[config.mk]
export PLATFORM = ihp-sg13g2
export DESIGN_NAME = perceptron_sequencer_flat
export DESIGN_NICKNAME = d
export VERILOG_FILES = /design/src/rtl/perceptron_sequencer_if.sv /design/src/rtl/perceptron_sequencer.sv /design/src/flat_wrapper.sv
export SDC_FILE = /design/constraint.sdc
export NUM_CORES = 1
export LEC_CHECK = 0
export BUFFER_PORTS_ARGS = -buffer_cell sg13g2_buf_4
export CAP_MARGIN = 20
export CORE_ASPECT_RATIO = 1.1
export CORE_MARGIN = 18
export CORE_UTILIZATION = 45
export DETAILED_ROUTE_END_ITERATION = 16
export PLACE_DENSITY = 0.66
export SETUP_SLACK_MARGIN = 0.1
export SLEW_MARGIN = 20
export SYNTH_ARGS = -nofsm -noshare
export SYNTH_HDL_FRONTEND = slang
export SYNTH_SLANG_ARGS = --single-unit
[constraint.sdc]
create_clock -name clk -period 8.8 [get_ports clk]
set_input_delay 0 -clock clk [delete_from_list [all_inputs] [get_ports clk]]
set_output_delay 0 -clock clk [all_outputs]
set_load 0.005 [all_outputs]
[src/rtl/perceptron_sequencer_if.sv]
// ----------------------------------------------------------------------------
// perceptron_sequencer_if
// Sample/result handshake bundle between a sample producer (master) and the
// perceptron sequencer (slave).
//   in_valid/in_ready    : sample handshake; in_x, in_train, in_target ride it
//   out_valid/out_ready  : result handshake; out_predict, out_sum, out_updated
// ----------------------------------------------------------------------------
interface perceptron_sequencer_if #(
   parameter int SUM_W = 21
);
   logic                    in_valid;
   logic                    in_ready;
   logic [15:0]             in_x;
   logic                    in_train;
   logic                    in_target;
   logic                    out_valid;
   logic                    out_ready;
   logic                    out_predict;
   logic signed [SUM_W-1:0] out_sum;
   logic                    out_updated;

   modport master (
      output in_valid, in_x, in_train, in_target, out_ready,
      input  in_ready, out_valid, out_predict, out_sum, out_updated
   );

   modport slave (
      input  in_valid, in_x, in_train, in_target, out_ready,
      output in_ready, out_valid, out_predict, out_sum, out_updated
   );
endinterface

[src/rtl/perceptron_sequencer.sv]
// ----------------------------------------------------------------------------
// perceptron_sequencer
// Sequencing and training controller for a 16-input perceptron. Holds the
// bias plus 16 weights, evaluates each sample serially with one adder
// (17 cycles), optionally applies the perceptron learning rule (17 cycles),
// then presents the result until it is consumed.
//   clk, rst        : clock, asynchronous active-high reset
//   wr_en/addr/data : weight write port (IDLE only); addr 0 = bias, 1..16 = w
//   bus (slave)     : sample and result valid/ready handshakes
//   weights         : packed register file, bias in [15:0]
//   busy            : controller is not idle
//   err_count       : training mismatches, saturating; clr_stats clears it
// ----------------------------------------------------------------------------
module perceptron_sequencer #(
   parameter int LR    = 1,
   parameter int SUM_W = 21
) (
   input  logic                   clk,
   input  logic                   rst,
   input  logic                   wr_en,
   input  logic [4:0]             wr_addr,
   input  logic [15:0]            wr_data,
   perceptron_sequencer_if.slave  bus,
   output logic [271:0]           weights,
   output logic                   busy,
   output logic [15:0]            err_count,
   input  logic                   clr_stats
);
   typedef enum logic [1:0] {IDLE, ACCUM, UPDATE, RESP} state_t;

   localparam logic [4:0]         LAST_IDX = 5'd16;
   localparam logic signed [16:0] LR_POS   = 17'(LR);
   localparam logic signed [16:0] LR_NEG   = -LR_POS;

   state_t                  state, state_next;
   logic signed [15:0]      rf [0:16];     // rf[0] = bias, rf[k+1] = w[k]
   logic [4:0]              idx;
   logic signed [SUM_W-1:0] acc;
   logic [16:0]             x_q;           // {x, 1}: bit 0 lets the bias join every pass
   logic                    train_q;
   logic                    target_q;
   logic signed [SUM_W-1:0] sum_q;
   logic                    predict_q;
   logic                    updated_q;

   logic                    accept;
   logic                    last;
   logic signed [SUM_W-1:0] term;
   logic signed [SUM_W-1:0] acc_next;
   logic                    predict_next;
   logic                    mismatch;
   logic signed [16:0]      upd_raw;
   logic signed [15:0]      upd_sat;

   // Shared datapath: one accumulate term and one saturating weight update,
   // both selected by idx.
   // NOTE: every always_comb output gets a default first so no path can
   // leave it unassigned and infer a latch.
   always_comb begin
      term         = '0;
      if (x_q[idx]) term = {{(SUM_W-16){rf[idx][15]}}, rf[idx]};
      acc_next     = acc + term;
      predict_next = (acc_next > 0);
      mismatch     = train_q && (predict_next != target_q);
      last         = (idx == LAST_IDX);

      // 17-bit headroom holds any 16-bit weight plus or minus LR.
      upd_raw = 17'({rf[idx][15], rf[idx]}) + (target_q ? LR_POS : LR_NEG);
      upd_sat = upd_raw[15:0];
      if (upd_raw > 17'sh07FFF)       upd_sat = 16'sh7FFF;
      else if (upd_raw < -17'sh08000) upd_sat = 16'sh8000;
   end

   // NOTE: sequential state uses non-blocking assignments so every register
   // samples the pre-edge values, independent of statement order.
   always_ff @(posedge clk or posedge rst) begin
      if (rst) state <= IDLE;
      else     state <= state_next;
   end

   always_comb begin
      state_next    = state;
      accept        = 1'b0;
      bus.in_ready  = 1'b0;
      bus.out_valid = 1'b0;
      case (state)
         IDLE: begin
            // A weight write owns the cycle; samples wait.
            bus.in_ready = !wr_en && !rst;
            accept       = bus.in_valid && !wr_en && !rst;
            if (accept) state_next = ACCUM;
         end
         ACCUM: begin
            if (last) state_next = mismatch ? UPDATE : RESP;
         end
         UPDATE: begin
            if (last) state_next = RESP;
         end
         RESP: begin
            bus.out_valid = 1'b1;
            if (bus.out_ready) state_next = IDLE;
         end
         default: state_next = IDLE;
      endcase
   end

   // NOTE: the register file is flops, not a RAM, and must come out of reset
   // at zero, so it is cleared in the reset branch like any other register.
   always_ff @(posedge clk or posedge rst) begin
      if (rst) begin
         for (int i = 0; i < 17; i++) rf[i] <= '0;
         idx       <= '0;
         acc       <= '0;
         x_q       <= '0;
         train_q   <= 1'b0;
         target_q  <= 1'b0;
         sum_q     <= '0;
         predict_q <= 1'b0;
         updated_q <= 1'b0;
      end else begin
         case (state)
            IDLE: begin
               if (wr_en && (wr_addr <= LAST_IDX)) rf[wr_addr] <= wr_data;
               if (accept) begin
                  x_q      <= {bus.in_x, 1'b1};
                  train_q  <= bus.in_train;
                  target_q <= bus.in_target;
                  idx      <= '0;
                  acc      <= '0;
               end
            end
            ACCUM: begin
               acc <= acc_next;
               idx <= last ? 5'd0 : idx + 5'd1;
               if (last) begin
                  sum_q     <= acc_next;
                  predict_q <= predict_next;
                  updated_q <= mismatch;
               end
            end
            UPDATE: begin
               if (x_q[idx]) rf[idx] <= upd_sat;
               idx <= last ? 5'd0 : idx + 5'd1;
            end
            default: ;
         endcase
      end
   end

   // Counted on the last update cycle; a same-cycle clear wins.
   always_ff @(posedge clk or posedge rst) begin
      if (rst)                                           err_count <= '0;
      else if (clr_stats)                                err_count <= '0;
      else if (state == UPDATE && last && err_count != 16'hFFFF) err_count <= err_count + 16'd1;
   end

   for (genvar i = 0; i < 17; i++) begin : g_weights
      assign weights[16*i +: 16] = rf[i];
   end

   assign busy            = (state != IDLE);
   assign bus.out_sum     = sum_q;
   assign bus.out_predict = predict_q;
   assign bus.out_updated = updated_q;
endmodule

[src/flat_wrapper.sv]
// flat-port wrapper written by rule: the top's interface ports become plain ports
module perceptron_sequencer_flat 
#(
   parameter int LR    = 1,
   parameter int SUM_W = 21
)
  (clk, rst, wr_en, wr_addr, wr_data, weights, busy, err_count, clr_stats, bus_in_valid, bus_in_x, bus_in_train, bus_in_target, bus_out_ready, bus_in_ready, bus_out_valid, bus_out_predict, bus_out_sum, bus_out_updated);
  perceptron_sequencer_if #(.SUM_W(SUM_W)) bus_i ();
  input  logic clk;
  input  logic rst;
  input  logic wr_en;
  input  logic [4:0] wr_addr;
  input  logic [15:0] wr_data;
  output logic [271:0] weights;
  output logic busy;
  output logic [15:0] err_count;
  input  logic clr_stats;
  input wire logic [$bits(bus_i.in_valid)-1:0] bus_in_valid;
  input wire logic [$bits(bus_i.in_x)-1:0] bus_in_x;
  input wire logic [$bits(bus_i.in_train)-1:0] bus_in_train;
  input wire logic [$bits(bus_i.in_target)-1:0] bus_in_target;
  input wire logic [$bits(bus_i.out_ready)-1:0] bus_out_ready;
  output wire logic [$bits(bus_i.in_ready)-1:0] bus_in_ready;
  output wire logic [$bits(bus_i.out_valid)-1:0] bus_out_valid;
  output wire logic [$bits(bus_i.out_predict)-1:0] bus_out_predict;
  output wire logic [$bits(bus_i.out_sum)-1:0] bus_out_sum;
  output wire logic [$bits(bus_i.out_updated)-1:0] bus_out_updated;
  assign bus_i.in_valid = bus_in_valid;
  assign bus_i.in_x = bus_in_x;
  assign bus_i.in_train = bus_in_train;
  assign bus_i.in_target = bus_in_target;
  assign bus_i.out_ready = bus_out_ready;
  assign bus_in_ready = bus_i.in_ready;
  assign bus_out_valid = bus_i.out_valid;
  assign bus_out_predict = bus_i.out_predict;
  assign bus_out_sum = bus_i.out_sum;
  assign bus_out_updated = bus_i.out_updated;
  perceptron_sequencer #(.LR(LR), .SUM_W(SUM_W)) u_core (.clk(clk), .rst(rst), .wr_en(wr_en), .wr_addr(wr_addr), .wr_data(wr_data), .bus(bus_i), .weights(weights), .busy(busy), .err_count(err_count), .clr_stats(clr_stats));
endmodule
# Word level (Yosys, flattened, before mapping)
# Index checks and enable logic that the tools add are counted.
# Widths: inputs -> output; s select.
classes:
  n_addsub: 4
  order_cmp: 9
  n_eq_ne: 13
  muxes: 34
  bitwise: 2
  n_reduce_logical: 24
op_table:
  columns: ["op", "n"]
  rows:
  - ["$bwmux 272", 2]
  - ["$mux 272", 2]
  - ["$pmux 272 s2", 1]
  - ["$demux 16 s5", 2]
  - ["$mux 16", 8]
  - ["$bmux 16 s5", 1]
  - ["$mux 21", 2]
  - ["$pmux 21 s2", 1]
  - ["$add 21x21->21", 1]
  - ["$gt 21x1->1 const B", 1]
  - ["$add 17x17->17", 1]
  - ["$gt 17x16->1 const B", 1]
  - ["$lt 17x16->1 const B", 1]
  - ["$mux 17", 1]
  - ["$add 16x1->16 const B", 1]
  - ["$ne 16x16->1 const B", 1]
  - ["$ge 6x6->1 const B", 2]
  - ["$lt 6x1->1 const B", 2]
  - ["$ne 2x1->1 const B", 6]
  - ["$not 5->6", 2]
  - ["$mux 5", 2]
  - ["$pmux 5 s2", 1]
  - ["$reduce_bool 2->1", 5]
  - ["$logic_and 1x1->1", 9]
  - ["18 further kinds", 30]
word_totals:
  regBits: 358
  input_bits: 45
  word_cells: 113

# Logic depth before layout (Yosys ltp)
# Gate-level depths: netlist of run 1.
depth:
  word_depth: 12
  depth_mapped: 28
  mapped_depth_nobuf: 15

# Worst setup path before layout of run 1
# OpenSTA, ideal clock, no wires.
synth_path:
  path_kind: "reg2reg"
  start: "register u_core.idx[0]"
  end: "register u_core.state[0]"
  arrival_time_ns: 2.757
  slack_ns: 5.914
  stages_incl_launch_ff: 22
  path_cell_list: "dfrbpq_1 > buf_8 > buf_16 > buf_16 > mux2_1 > mux4_1 > a221oi_1 > buf_4 > nand2b_1 > buf_8 > nand4_1 > a21oi_2 > or4_1 > a22oi_1 > buf_4 > or3_1 > a221oi_1 > and4_1 > nand4_1 > nor4_2 > mux2_2 > nor3_1"
synth_between:
  elab_chain_len: 12
  word_cells_on_any_way: 18
  classes_between: "add/sub (1); order compare (1); eq/ne (4); mux (9); bitwise (1); reduce/logical (2)"
synth_lines:
  columns: ["element", "line_no", "text"]
  rows:
  - ["start: declaration", "perceptron_sequencer.sv:37", "logic [4:0] idx;"]
  - ["start signal: assignment", "perceptron_sequencer.sv:134", "idx <= last ? 5'd0 : idx + 5'd1;"]
  - ["start signal: assignment", "perceptron_sequencer.sv:143", "idx <= last ? 5'd0 : idx + 5'd1;"]
  - ["$not 5->6 (implied by the code)", "perceptron_sequencer.sv:61", "if (x_q[idx]) term = {{(SUM_W-16){rf[idx][15]}}, rf[idx]};"]
  - ["$bmux 16 s5", "perceptron_sequencer.sv:61", null]
  - ["$mux 16 (implied by the code) (2 in series)", "perceptron_sequencer.sv:61", null]
  - ["$mux 21", "perceptron_sequencer.sv:61", null]
  - ["$add 21x21->21", "perceptron_sequencer.sv:62", "acc_next = acc + term;"]
  - ["$gt 21x1->1", "perceptron_sequencer.sv:63", "predict_next = (acc_next > 0);"]
  - ["$ne 1x1->1", "perceptron_sequencer.sv:64", "mismatch = train_q && (predict_next != target_q);"]
  - ["$logic_and 1x1->1", "perceptron_sequencer.sv:64", null]
  - ["$mux 1", "perceptron_sequencer.sv:94", "if (last) state_next = mismatch ? UPDATE : RESP;"]
  - ["$mux 2", "perceptron_sequencer.sv:94", null]
  - ["$pmux 2 s4", "perceptron_sequencer.sv:86", "case (state)"]
  - ["end signal: assignment", "perceptron_sequencer.sv:78", "else state <= state_next;"]
  - ["end: declaration", "perceptron_sequencer.sv:35", "state_t state, state_next;"]
# Several ways; a longest one is shown, not always the timed one. The select of a mux whose other input is x is not followed.
# A chain may end at the register's enable or synchronous reset.

# Final worst setup path of run 1
layout_path:
  start: "register u_core.idx[1]"
  end: "register u_core.state[0]"
# Same word-level chain as after synthesis.

==> reports/metrics.cfg, run 1 <==
[hold_path]
hp-start = wr_data[0]
min_to = u_core.weights[32]$_DFFE_PP0P_
holdPathStages = 4
min-delay-path-class = in -> reg

[timing]
setup-violations-final = 0
timing.final.crit_period_ns = 4.88
slew_violations = 0
maxClockFrequency_mhz = 205
pin_slew_with_the_least_headroom_to_its_limit_ns = 0.788
hold_viol = 0
finalHoldWorstSlack_ns = 0.0607
slew_headroom_pct = 68.6
part_of_the_cycle_the_worst_path_needs_pct = 55.5
rsz0062_at_grt = false
worst_clock_skew_ns = 0.00861
finalSetupTns_ns = 0
fanout_violations = 0

[clock_tree]
clk_pin_slew_ns = 0.03
cts-root-to-sink-buffers = 3
ctsRootBufferMaster = buf_16
insertion_delay_ns = 0.29
htree_levels = 3
post_cts.repair.setup_buffers = 0
cts_tree = built
cts.sink_count = 358
cts-buffers-inserted = 54

[finish]
drive_gt1_share_pct = 15.3
final_cell_area_um2 = 46800
finish.net_count = 2937
diodes = 0
syn_to_final_growth_pct = 16.1

[power_and_ir_drop]
comb_power_share_pct = 31.2
share_clk_of_total_power_pct = 25.9
net_sw_power_mw = 1.64
leakage_nw = 2930
intPower_mw = 3.97
power-per-cell-area_nw_per_um2 = 120
max-vdd-ir-drop_uv = 2830
power_frac_seq_pct = 42.9
switching_portion_of_total_power_pct = 29.2

[worst_setup_path]
cp.required_ns = 8.96
worst-path-buf-inv = 7
worst_r2r_startpoint = u_core.idx[1]$_DFFE_PP0P_
ff2ff_setup_slack_ns = 3.92
end_kind = flip-flop
critical_path_cell_by_cell = buf_1 > buf_1 > buf_1 > buf_1 > buf_1 > mux4_1 > mux2_1 > a221oi_1 > buf_1 > buf_1 > a21oi_2 > xor2_1 > nor2b_1 > nand4_1 > and2_1 > a221oi_1 > xnor2_1 > nand3b_1 > nor4_2 > mux2_2 > nor3_1
slowest_delay_ns = 0.39
critical-path-top-cell-by-count = buf_1
setup.worst_path.start_class = flip-flop
crit_path_top_delay_cell = a221oi_1
critPathMaxFanout = 8
timing.rr.end = u_core.state[0]$_DFFE_PP0P_
worst-r2r-cell-count = 21
critical-path-top-delay-family = buffers and inverters
critPathArrivalTime_ns = 5.04
critical_path_class = reg -> reg

[die]
die_span_in_y_um = 350
std_cell_rows = 82
floorplan.initialDensity_pct = 45.6
chipWidth_um = 321
ioPinCount = 359
core_um2 = 88400
n_tap_cell = 0
die-area_um2 = 112000

[logic_synthesis]
synth_area_per_cell_um2 = 16.4
sequential_share_of_the_synthesized_area_pct = 43.5
synth-main-ff-cell = dfrbpq_1
synth_nets = 2510
synth.yosys.warnings = 1
synthesis.area_um2 = 40300
synth.lib_cells_used.distinct = 42
synthCells = 2465
ys_seq_elements = 358

[global_route]
grt_pass1_wl_mm = 161
largest_net_degree_at_the_start_of_global_routing = 9
grt_overflow_total = 0
grt.total_usage_pct = 12.5
via_count_of_the_first_global_routing_pass = 20200
grt_antenna_before_repair = 0

[placed_design]
final_weighted_congestion_in_routability_driven_placement = 0.602
numPortBuffers = 358
postPlaceCellArea_um2 = 43800
detailed_place_hpwl_mm = 92.2

[drt]
wl_per_cell_um = 38.5
totalWireLength_mm = 111
route.detailed.vias_per_inst = 7.23
via_count = 20900
detail_route.iter0.violations = 1653
number_of_detailed_routing_iterations_run_before_antenna_repair = 5
final_antenna_net_count = 0
remaining_drc_errors = 0

[run]
cap_viol_max_count = 0

[status]
status = finished, final reports clean

-- worst min-delay path, stage by stage --
cell and delay (ns):
buf_4 0.06, and2_1 0.10, a22oi_1 0.09, o21ai_1 0.06
-- power groups by stage --
stage	Combinational (mW)	Clock (mW)	Sequential (mW)
after global placement	1.67	0	2.42
after detailed placement	1.70	0	2.42
after floorplan	1.80	0	2.41
after global routing	1.87	1.51	2.41
after CTS	1.71	1.45	2.40
final	1.75	1.45	2.40
-- cells in the final DEF, fill, tap and decap left out, types with 31 or more instances in the layout --
cell	count
buf_1	350
mux2_1	87
a22oi_1	293
dfrbpq_1	358
o21ai_1	379
inv_1	31
and2_1	50
nor2_1	115
mux4_1	51
nand2_1	357
nor3_1	45
xnor2_1	43
buf_16	57
a21oi_1	65
nand3_1	35
buf_4	358
-- cell families after synthesis --
| family | count (synthesis) | synth area share [%] |
|---|---|---|
| AND/OR/NAND/NOR | 728 | 15.1 |
| AO/OA/AOI/OAI | 788 | 19.6 |
| XOR/XNOR | 58 | 2.09 |
| multiplexers | 139 | 8.79 |
| flip-flops | 358 | 43.5 |
| buffers and inverters | 394 | 10.9 |
-- area by class of cell --
cell class              count  area [um2]
multi-input cells        1713       18400
clock inverters             1        7.26
inverters                  33         183
fillers                  4846       41600
flip-flops and latches    358       17500
repair buffers            732        8130
clock buffers              57        2590
-- metal layers --
layer / share of wire [%] / vias up / GRT usage [%] / wire [um]
Metal1: - / 9896 / - / -
Metal2: 48 / 9982 / 30.1 / 53300
Metal3: 45 / 1041 / 20.5 / 50500
Metal4: 6.7 / 15 / 0.528 / 7460
Metal5: 0.11 / - / 0 / 124
-- worst max-delay path by stage --
stage                         startpoint                           to  slack, ns  cells past startpoint
2_1_floorplan                        rst    u_core.acc[0]$_DFFE_PP0P_       2.56                      1
3_3_place_gp   u_core.idx[1]$_DFFE_PP0P_  u_core.state[0]$_DFFE_PP0P_       4.13                     21
3_5_place_dp   u_core.idx[1]$_DFFE_PP0P_  u_core.state[0]$_DFFE_PP0P_       4.01                     21
4_1_cts        u_core.idx[1]$_DFFE_PP0P_  u_core.state[0]$_DFFE_PP0P_       3.98                     21
5_1_grt        u_core.idx[1]$_DFFE_PP0P_  u_core.state[0]$_DFFE_PP0P_       3.59                     21
6_report       u_core.idx[1]$_DFFE_PP0P_  u_core.state[0]$_DFFE_PP0P_       3.92                     21
-- state kept, by name (all words and copies together), names as in the netlist --
| register | flops |
|---|---|
| u_core.bus.out_sum | 21 |
| u_core.err_count | 16 |
| u_core.train_q | 1 |
| u_core.idx | 5 |
| u_core.x_q | 17 |
| u_core.target_q | 1 |
| u_core.state | 2 |
| u_core.acc | 21 |
| u_core.bus.out_predict | 1 |
| u_core.bus.out_updated | 1 |
| u_core.weights | 272 |
-- repair_timing --
| action | in CTS | in global routing |
|---|---|---|
| endpoints found under the hold margin | 42 | 0 |
| hold buffers | 24 | 0 |
| resized for setup | 0 | 0 |
-- per-stage QoR --
| stage | std cells | power, mW | util [%] | setup slack, ns |
|---|---|---|---|---|
| after global placement | 2812 | 4.09 | 49.6 | 4.13 |
| after floorplan | 2465 | 4.22 | - | 2.56 |
| after detailed placement | 2812 | 4.12 | 49.6 | 4.01 |
| final | 2894 | 5.61 | 53.0 | 3.92 |
| after CTS | 2894 | 5.57 | 53.0 | 3.98 |
| after global routing | 2894 | 5.79 | 53.0 | 3.59 |
-- Yosys cell counts (14+ instances only) --
| cell type | number | area [um2] |
|---|---|---|
| o21ai_1 | 379 | 3440 |
| dfrbpq_1 | 358 | 17500 |
| nand2_1 | 357 | 2590 |
| a22oi_1 | 293 | 3180 |
| buf_1 | 225 | 1630 |
| nor2_1 | 115 | 835 |
| mux2_1 | 87 | 1580 |
| a21oi_1 | 65 | 590 |
| mux4_1 | 51 | 1940 |
| and2_1 | 50 | 454 |
| buf_2 | 49 | 445 |
| nor3_1 | 45 | 408 |
| xnor2_1 | 43 | 624 |
| buf_8 | 39 | 920 |
| nand3_1 | 35 | 318 |
| buf_4 | 31 | 450 |
| inv_1 | 31 | 169 |
| a221oi_1 | 24 | 348 |
| nand2b_1 | 21 | 191 |
| a21o_1 | 18 | 229 |
| buf_16 | 17 | 771 |
| nand4_1 | 16 | 174 |
| and3_1 | 15 | 191 |
| xor2_1 | 15 | 218 |
| nor2b_1 | 14 | 127 |
No activity file was read; power rests on OpenSTA's default activity.
==> inputs of run 2 (changes only) <==
==> constraint.sdc (replaced) <==
create_clock -name clk -period 4.82 [get_ports clk]
set_input_delay 0 -clock clk [delete_from_list [all_inputs] [get_ports clk]]
set_output_delay 0 -clock clk [all_outputs]
set_load 0.005 [all_outputs]
==> run 2 against run 1 <==
Clock skew is 0.0024 ns higher. Setup slack lost 3.5 ns. Hold slack improved by 0.0077 ns. Combinational power up 87%. Design area is essentially flat. Sequential power up 83%. Critical path depth stayed put. Fmax is 10% higher. Global-route usage rose by 0.20 points. Critical endpoint is now u_core.weights[162]$_DFFE_PP0P_. Largest cell class unchanged. Highest routed layer unchanged.
==> reports/metrics.cfg, run 2 (synthesis results as in run 1) <==
[worst_setup_path]
critical_path.endpoint = u_core.weights[162]$_DFFE_PP0P_
timing.rr.end = u_core.weights[162]$_DFFE_PP0P_
worst-r2r-cell-count = 21  ; unchanged
worst-path-buf-inv = 7  ; unchanged
worst-path-stages = 21  ; unchanged
critical_path_cell_by_cell = buf_1 > buf_1 > buf_1 > buf_1 > mux4_1 > mux2_1 > a221oi_1 > nand2_1 > or2_1 > a221oi_1 > o21ai_1 > and3_2 > and2_1 > and3_2 > nand3_1 > buf_1 > o21ai_1 > buf_1 > buf_1 > a22oi_1 > o21ai_1
end_kind = flip-flop
slowest_delay_ns = 0.38  ; about the same
critical-path-top-cell-by-count = buf_1
worst_r2r_startpoint = u_core.idx[0]$_DFFE_PP0P_
ff2ff_setup_slack_ns = 0.39  ; -3.53 ns
critPathMaxFanout = 8  ; unchanged
critical_path_class = reg -> reg
setup.worst_path.start_class = flip-flop
cp.required_ns = 4.96  ; -4.00 ns
crit_path_start = u_core.idx[0]$_DFFE_PP0P_
critical-path-top-delay-family = buffers and inverters
crit_path_top_delay_cell = a221oi_1
critPathArrivalTime_ns = 4.57  ; -0.47 ns

[timing]
hold_viol = 0  ; unchanged
maxClockFrequency_mhz = 226  ; +10%
pin_slew_with_the_least_headroom_to_its_limit_ns = 0.627  ; -0.160 ns
part_of_the_cycle_the_worst_path_needs_pct = 91.9  ; +36 points
fanout_violations = 0  ; unchanged
rsz0062_at_grt = false
slew_headroom_pct = 75.0  ; +6.4 points
timing.final.crit_period_ns = 4.43  ; -0.450 ns
setup-violations-final = 0  ; unchanged
slew_violations = 0  ; unchanged
finalSetupTns_ns = 0  ; unchanged
worst_clock_skew_ns = 0.0110  ; +0.00236 ns
finalHoldWorstSlack_ns = 0.0684  ; +0.00774 ns

[die]
chipWidth_um = 321  ; unchanged
ioPinCount = 359  ; unchanged
core_um2 = 88400  ; unchanged
std_cell_rows = 82  ; unchanged
die_span_in_y_um = 350  ; unchanged
floorplan.initialDensity_pct = 45.6  ; unchanged
n_tap_cell = 0  ; unchanged
die-area_um2 = 112000  ; unchanged

[clock_tree]
ctsResizeCount = 0  ; unchanged
ctsRootBufferMaster = buf_16
insertion_delay_ns = 0.29  ; about the same
htree_levels = 3  ; unchanged
clk_pin_slew_ns = 0.03  ; about the same
cts-root-to-sink-buffers = 3  ; unchanged
cts.sink_count = 358  ; unchanged
cts-buffers-inserted = 54  ; unchanged
cts_tree = built

[power_and_ir_drop]
intPower_mw = 7.25  ; +83%
share_clk_of_total_power_pct = 25.6  ; -0.3 points
switching_portion_of_total_power_pct = 29.5  ; +0.30 points
net_sw_power_mw = 3.04  ; +85%
leakage_nw = 2930  ; about the same
finalPower_mw = 10.3  ; +84%
power_frac_seq_pct = 42.6  ; -0.3 points
max-vdd-ir-drop_uv = 7240  ; +160%
comb_power_share_pct = 31.8  ; +0.6 points
power-per-cell-area_nw_per_um2 = 220  ; +83%

[run]
cap_viol_max_count = 0  ; unchanged

[drt]
routed-wl-metal4_mm = 7.69  ; +3.1%
metal3_wirelength_mm = 50.6  ; +0.19%
totalWireLength_mm = 113  ; +1.4%
routedLengthmetal2_mm = 54.0  ; +1.4%
route.detailed.vias_per_inst = 7.32  ; +1.2%
detail_route.iter0.violations = 1619  ; -2.1%
remaining_drc_errors = 0  ; unchanged
number_of_detailed_routing_iterations_run_before_antenna_repair = 5  ; unchanged
via_count = 21200  ; +1.3%
final_antenna_net_count = 0  ; unchanged
wl_per_cell_um = 39.0  ; +1.3%

[finish]
largest_register_ffs = 272  ; unchanged
drive_gt1_share_pct = 15.4  ; +0.088 points
fin_util_pct = 53.0  ; about the same
mostFrequentLayoutCell = o21ai_1
final-seq-area_um2 = 17500  ; unchanged
multiInputGateArea_um2 = 18400  ; unchanged
final_cell_area_um2 = 46900  ; about the same
syn_to_final_growth_pct = 16.2  ; about the same
most-common-layout-cells = 379 x o21ai_1, 358 x buf_4, 358 x dfrbpq_1
finish.net_count = 2940  ; +0.10%
diodes = 0  ; unchanged
n_fill_cell = 4827  ; -0.39%

[placed_design]
final_weighted_congestion_in_routability_driven_placement = 0.600  ; -0.35%
postPlaceCellArea_um2 = 43900  ; about the same
detailed_place_hpwl_mm = 93.1  ; +0.98%
numPortBuffers = 358  ; unchanged

[global_route]
grt_pass1_wl_mm = 164  ; +1.7%
via_count_of_the_first_global_routing_pass = 20600  ; +2.3%
grt_antenna_before_repair = 0  ; unchanged
largest_net_degree_at_the_start_of_global_routing = 9  ; unchanged
grt_overflow_total = 0  ; unchanged
grt.total_usage_pct = 12.7  ; +0.20 points

[hold_path]
min-delay-path-class = in -> reg

[status]
status = finished, final reports clean

[run 2: cell count changes in the layout (fill, tap and decap cells not counted), sizes merged]
cell	before	now
dlygate4sd3	24	25
buf	765	767
[run 2: layout make-up]
cell class              instances  area share, %
clock buffers                  57           5.52
clock inverters                 1         0.0155
inverters                      33          0.395
multi-input cells            1713           39.2
flip-flops and latches        358           37.4
repair buffers                735           17.4
[run 2: tightest hold or removal path: stages]
cell	delay, ns
buf_4	0.06
and2_1	0.12
a22oi_1	0.08
o21ai_1	0.06
[run 2: repair_timing]
action,in CTS,in global routing
setup buffers,0,0
hold endpoints to repair,48,0
hold buffers,25,0
[run 2: worst min path at each step]
stage | slack (ns) | start | end | depth (start not counted)
after floorplan | 0.08 | bus_out_ready | u_core.state[1]$_DFFE_PP0P_ | 1
after global placement | 0.15 | clr_stats | u_core.err_count[0]$_DFFE_PP0P_ | 2
after detailed placement | 0.15 | clr_stats | u_core.err_count[0]$_DFFE_PP0P_ | 2
after CTS | 0.01 | wr_data[3] | u_core.weights[147]$_DFFE_PP0P_ | 4
after global routing | 0.03 | wr_data[4] | u_core.weights[52]$_DFFE_PP0P_ | 4
final | 0.07 | wr_data[4] | u_core.weights[52]$_DFFE_PP0P_ | 4
[run 2: power by group through the flow]
stage / Combinational (mW) / Clock (mW) / Sequential (mW)
floorplan: 3.29 / 0 / 4.36
global placement: 3.11 / 0 / 4.41
detailed placement: 3.17 / 0 / 4.42
CTS: 3.20 / 2.64 / 4.39
global route: 3.49 / 2.74 / 4.41
finish: 3.27 / 2.63 / 4.39
[run 2: metrics by stage]
stage	std cells	setup slack, ns
after floorplan	2465	1.57
after global routing	2897	0.116
after global placement	2814	0.631
final	2897	0.390
after CTS	2897	0.470
after detailed placement	2814	0.497
[run 2: routing by layer]
layer | track usage (%) | vias up | part of all wire, %
Metal1 | - | 9915 | -
Metal2 | 30.4 | 10200 | 48
Metal3 | 20.6 | 1073 | 45
Metal4 | 0.860 | 45 | 6.8
Metal5 | 0.156 | - | 0.56
==> inputs of run 3 (changes only) <==
--- a/config.mk
+++ b/config.mk
@@ -7,11 +7,13 @@
 export LEC_CHECK = 0
 export BUFFER_PORTS_ARGS = -buffer_cell sg13g2_buf_4
 export CAP_MARGIN = 20
+export CELL_PAD_IN_SITES_DETAIL_PLACEMENT = 1
+export CELL_PAD_IN_SITES_GLOBAL_PLACEMENT = 1
 export CORE_ASPECT_RATIO = 1.1
 export CORE_MARGIN = 18
-export CORE_UTILIZATION = 45
+export CORE_UTILIZATION = 35
 export DETAILED_ROUTE_END_ITERATION = 16
-export PLACE_DENSITY = 0.66
+export PLACE_DENSITY_LB_ADDON = 0.1
 export SETUP_SLACK_MARGIN = 0.1
 export SLEW_MARGIN = 20
 export SYNTH_ARGS = -nofsm -noshare
==> constraint.sdc (replaced) <==
create_clock -name clk -period 4.82 [get_ports clk]
set_input_delay 0 -clock clk [delete_from_list [all_inputs] [get_ports clk]]
set_output_delay 0 -clock clk [all_outputs]
set_load 0.02 [all_outputs]
==> run 3 against run 2 <==
Sequential power hardly changed. Via count is 4.8% lower. Combinational power is 6% higher. Critical path type unchanged. Critical endpoint is now u_core.weights[80]$_DFFE_PP0P_. Largest power group unchanged. Highest routed layer unchanged.
==> reports/metrics.cfg, run 3 (synthesis results as in run 1) <==
[worst_setup_path]
ff2ff_setup_slack_ns = 0.59  ; +0.20 ns
setup.worst_path.start_class = flip-flop
end_kind = flip-flop
timing.rr.end = u_core.weights[80]$_DFFE_PP0P_
critical_path_class = reg -> reg
worst-r2r-cell-count = 19  ; -9.5%
critPathArrivalTime_ns = 4.38  ; -0.19 ns
critPathMaxFanout = 8  ; unchanged
crit_path_start = u_core.idx[0]$_DFFE_PP0P_
worst_r2r_startpoint = u_core.idx[0]$_DFFE_PP0P_
cp.required_ns = 4.96  ; about the same

[clock_tree]
cts-root-to-sink-buffers = 3  ; unchanged
ctsResizeCount = 0  ; unchanged
cts.sink_count = 358  ; unchanged
post_cts.repair.setup_buffers = 0  ; unchanged
htree_levels = 3  ; unchanged
clk_pin_slew_ns = 0.03  ; about the same
cts-buffers-inserted = 54  ; unchanged
ctsRootBufferMaster = buf_16
insertion_delay_ns = 0.29  ; about the same
cts_tree = built

[hold_path]
holdPathStages = 4  ; unchanged
min_to = u_core.weights[226]$_DFFE_PP0P_
min-delay-path-class = in -> reg
hp-start = wr_data[2]

[die]
std_cell_rows = 93  ; +13%
n_tap_cell = 0  ; unchanged
core_um2 = 114000  ; +28%
die_span_in_y_um = 392  ; +12%
die-area_um2 = 141000  ; +25%
chipWidth_um = 360  ; +12%
ioPinCount = 359  ; unchanged
floorplan.initialDensity_pct = 35.5  ; -10 points

[drt]
wl_per_cell_um = 44.0  ; +13%
detail_route.iter0.violations = 1275  ; -21%
remaining_drc_errors = 0  ; unchanged
via_count = 20200  ; -4.8%
metal3_wirelength_mm = 64.0  ; +27%
number_of_detailed_routing_iterations_run_before_antenna_repair = 5  ; unchanged
route.detailed.vias_per_inst = 6.95  ; -5.0%
totalWireLength_mm = 128  ; +13%
routed-wl-metal4_mm = 2.63  ; -66%
routedLengthmetal2_mm = 61.2  ; +13%
final_antenna_net_count = 0  ; unchanged

[placed_design]
final_weighted_congestion_in_routability_driven_placement = 0.591  ; -1.5%
count_of_placed_standard_cells_including_taps = 2822  ; +0.28%
numPortBuffers = 358  ; unchanged
postPlaceCellArea_um2 = 43900  ; +0.21%
detailed_place_hpwl_mm = 107  ; +15%

[timing]
part_of_the_cycle_the_worst_path_needs_pct = 87.8  ; -4.1 points
pin_slew_with_the_least_headroom_to_its_limit_ns = 0.613  ; -0.0141 ns
finalHoldWorstSlack_ns = 0.0771  ; +0.00863 ns
slew_headroom_pct = 75.5  ; +0.56 points
fanout_violations = 0  ; unchanged
finalSetupTns_ns = 0  ; unchanged
maxClockFrequency_mhz = 236  ; +4.6%
hold_viol = 0  ; unchanged
worst_clock_skew_ns = 0.0104  ; -0.000596 ns
timing.final.crit_period_ns = 4.23  ; -0.196 ns
rsz0062_at_grt = false
slew_violations = 0  ; unchanged
setup-violations-final = 0  ; unchanged

[finish]
finish.net_count = 2948  ; +0.27%
most-common-layout-cells = 379 x o21ai_1, 359 x buf_4, 358 x dfrbpq_1
n_fill_cell = 7754  ; +61%
drive_gt1_share_pct = 15.9  ; +0.51 points
syn_to_final_growth_pct = 16.4
final_cell_area_um2 = 46900  ; +0.20%
diodes = 0  ; unchanged
largest_register_ffs = 272  ; unchanged
mostFrequentLayoutCell = o21ai_1
final_cell_count_no_fill = 2905  ; +0.28%
fin_util_pct = 41.3  ; -12 points

[global_route]
via_count_of_the_first_global_routing_pass = 21200  ; +2.9%
grt_pass1_wl_mm = 182  ; +11%
grt.total_usage_pct = 11.5  ; -1.3 points
grt_overflow_total = 0  ; unchanged
largest_net_degree_at_the_start_of_global_routing = 9  ; unchanged
globalRoutemetal3Util_pct = 20.9  ; +0.29 points
globalRoutemetal2Util_pct = 25.3  ; -5.1 points
globalRoute.busiestLayer = Metal2
use_metal4_pct = 0.106  ; -0.75 points
grt_antenna_before_repair = 0  ; unchanged

[power_and_ir_drop]
leakage_nw = 4230  ; +44%
max-vdd-ir-drop_uv = 8000  ; +11%
power-per-cell-area_nw_per_um2 = 224  ; +2.1%

[run]
cap_viol_max_count = 0  ; unchanged

[status]
status = finished, final reports clean

## run 3: cell types whose count changed in the layout (fill, tap and decap cells not counted)
cell	change
buf_1	-8
buf_2	+15
buf_4	+1
## run 3: worst max path at each step
stage                                            endpoint  depth (start not counted)
after global placement    u_core.weights[116]$_DFFE_PP0P_                         20
after floorplan                 u_core.acc[0]$_DFFE_PP0P_                          1
after detailed placement  u_core.weights[116]$_DFFE_PP0P_                         20
after global routing      u_core.weights[116]$_DFFE_PP0P_                         20
after CTS                 u_core.weights[116]$_DFFE_PP0P_                         20
final                      u_core.weights[80]$_DFFE_PP0P_                         19
## run 3: per-stage QoR
| stage | setup WS (ns) | power, mW |
|---|---|---|
| finish | 0.586 | 10.5 |
| global route | 0.165 | 10.9 |
| CTS | 0.570 | 10.5 |
| detailed placement | 0.603 | 7.82 |
| global placement | 0.730 | 7.76 |
| floorplan | 1.57 | 7.69 |
## run 3: cell type report
cell class	instances	area, um2	area share (%)
Clock inverter	1	7.26	0.0155
Multi-Input combinational cell	1713	18400	39.1
Sequential cell	358	17500	37.4
Inverter	33	185	0.394
Timing Repair Buffer	743	8260	17.6
Clock buffer	57	2590	5.51
## run 3: routing by layer
layer   vias to the layer above  share of wire, %
Metal1                     9944                 -
Metal4                       14               2.1
Metal3                      438                50
Metal5                        -             0.071
Metal2                     9805                48
## run 3: what timing repair did
item,in CTS,in global routing
endpoints found under the hold margin,40,0
hold buffers,25,0
setup endpoints to repair,0,0
## run 3: worst max-delay path: stages (launching register included)
cell and delay [ns]:
dfrbpq_1 0.27, buf_1 0.30, mux4_1 0.33, mux2_1 0.13, a221oi_1 0.52, and3_2 0.33
a21oi_1 0.08, or3_1 0.19, a22oi_1 0.21, o21ai_1 0.19, and3_2 0.17, and2_1 0.09
and3_2 0.11, nand3_1 0.07, buf_1 0.20, buf_1 0.14, nand2_1 0.29, buf_1 0.24
a22oi_1 0.12, o21ai_1 0.08
## run 3: power breakdown
| group | total (mW) | internal (mW) | switching (mW) |
|---|---|---|---|
| registers | 4.39 | 4.26 | 0.130 |
| clock network | 2.69 | 1.72 | 0.961 |
| logic | 3.45 | 1.30 | 2.15 |
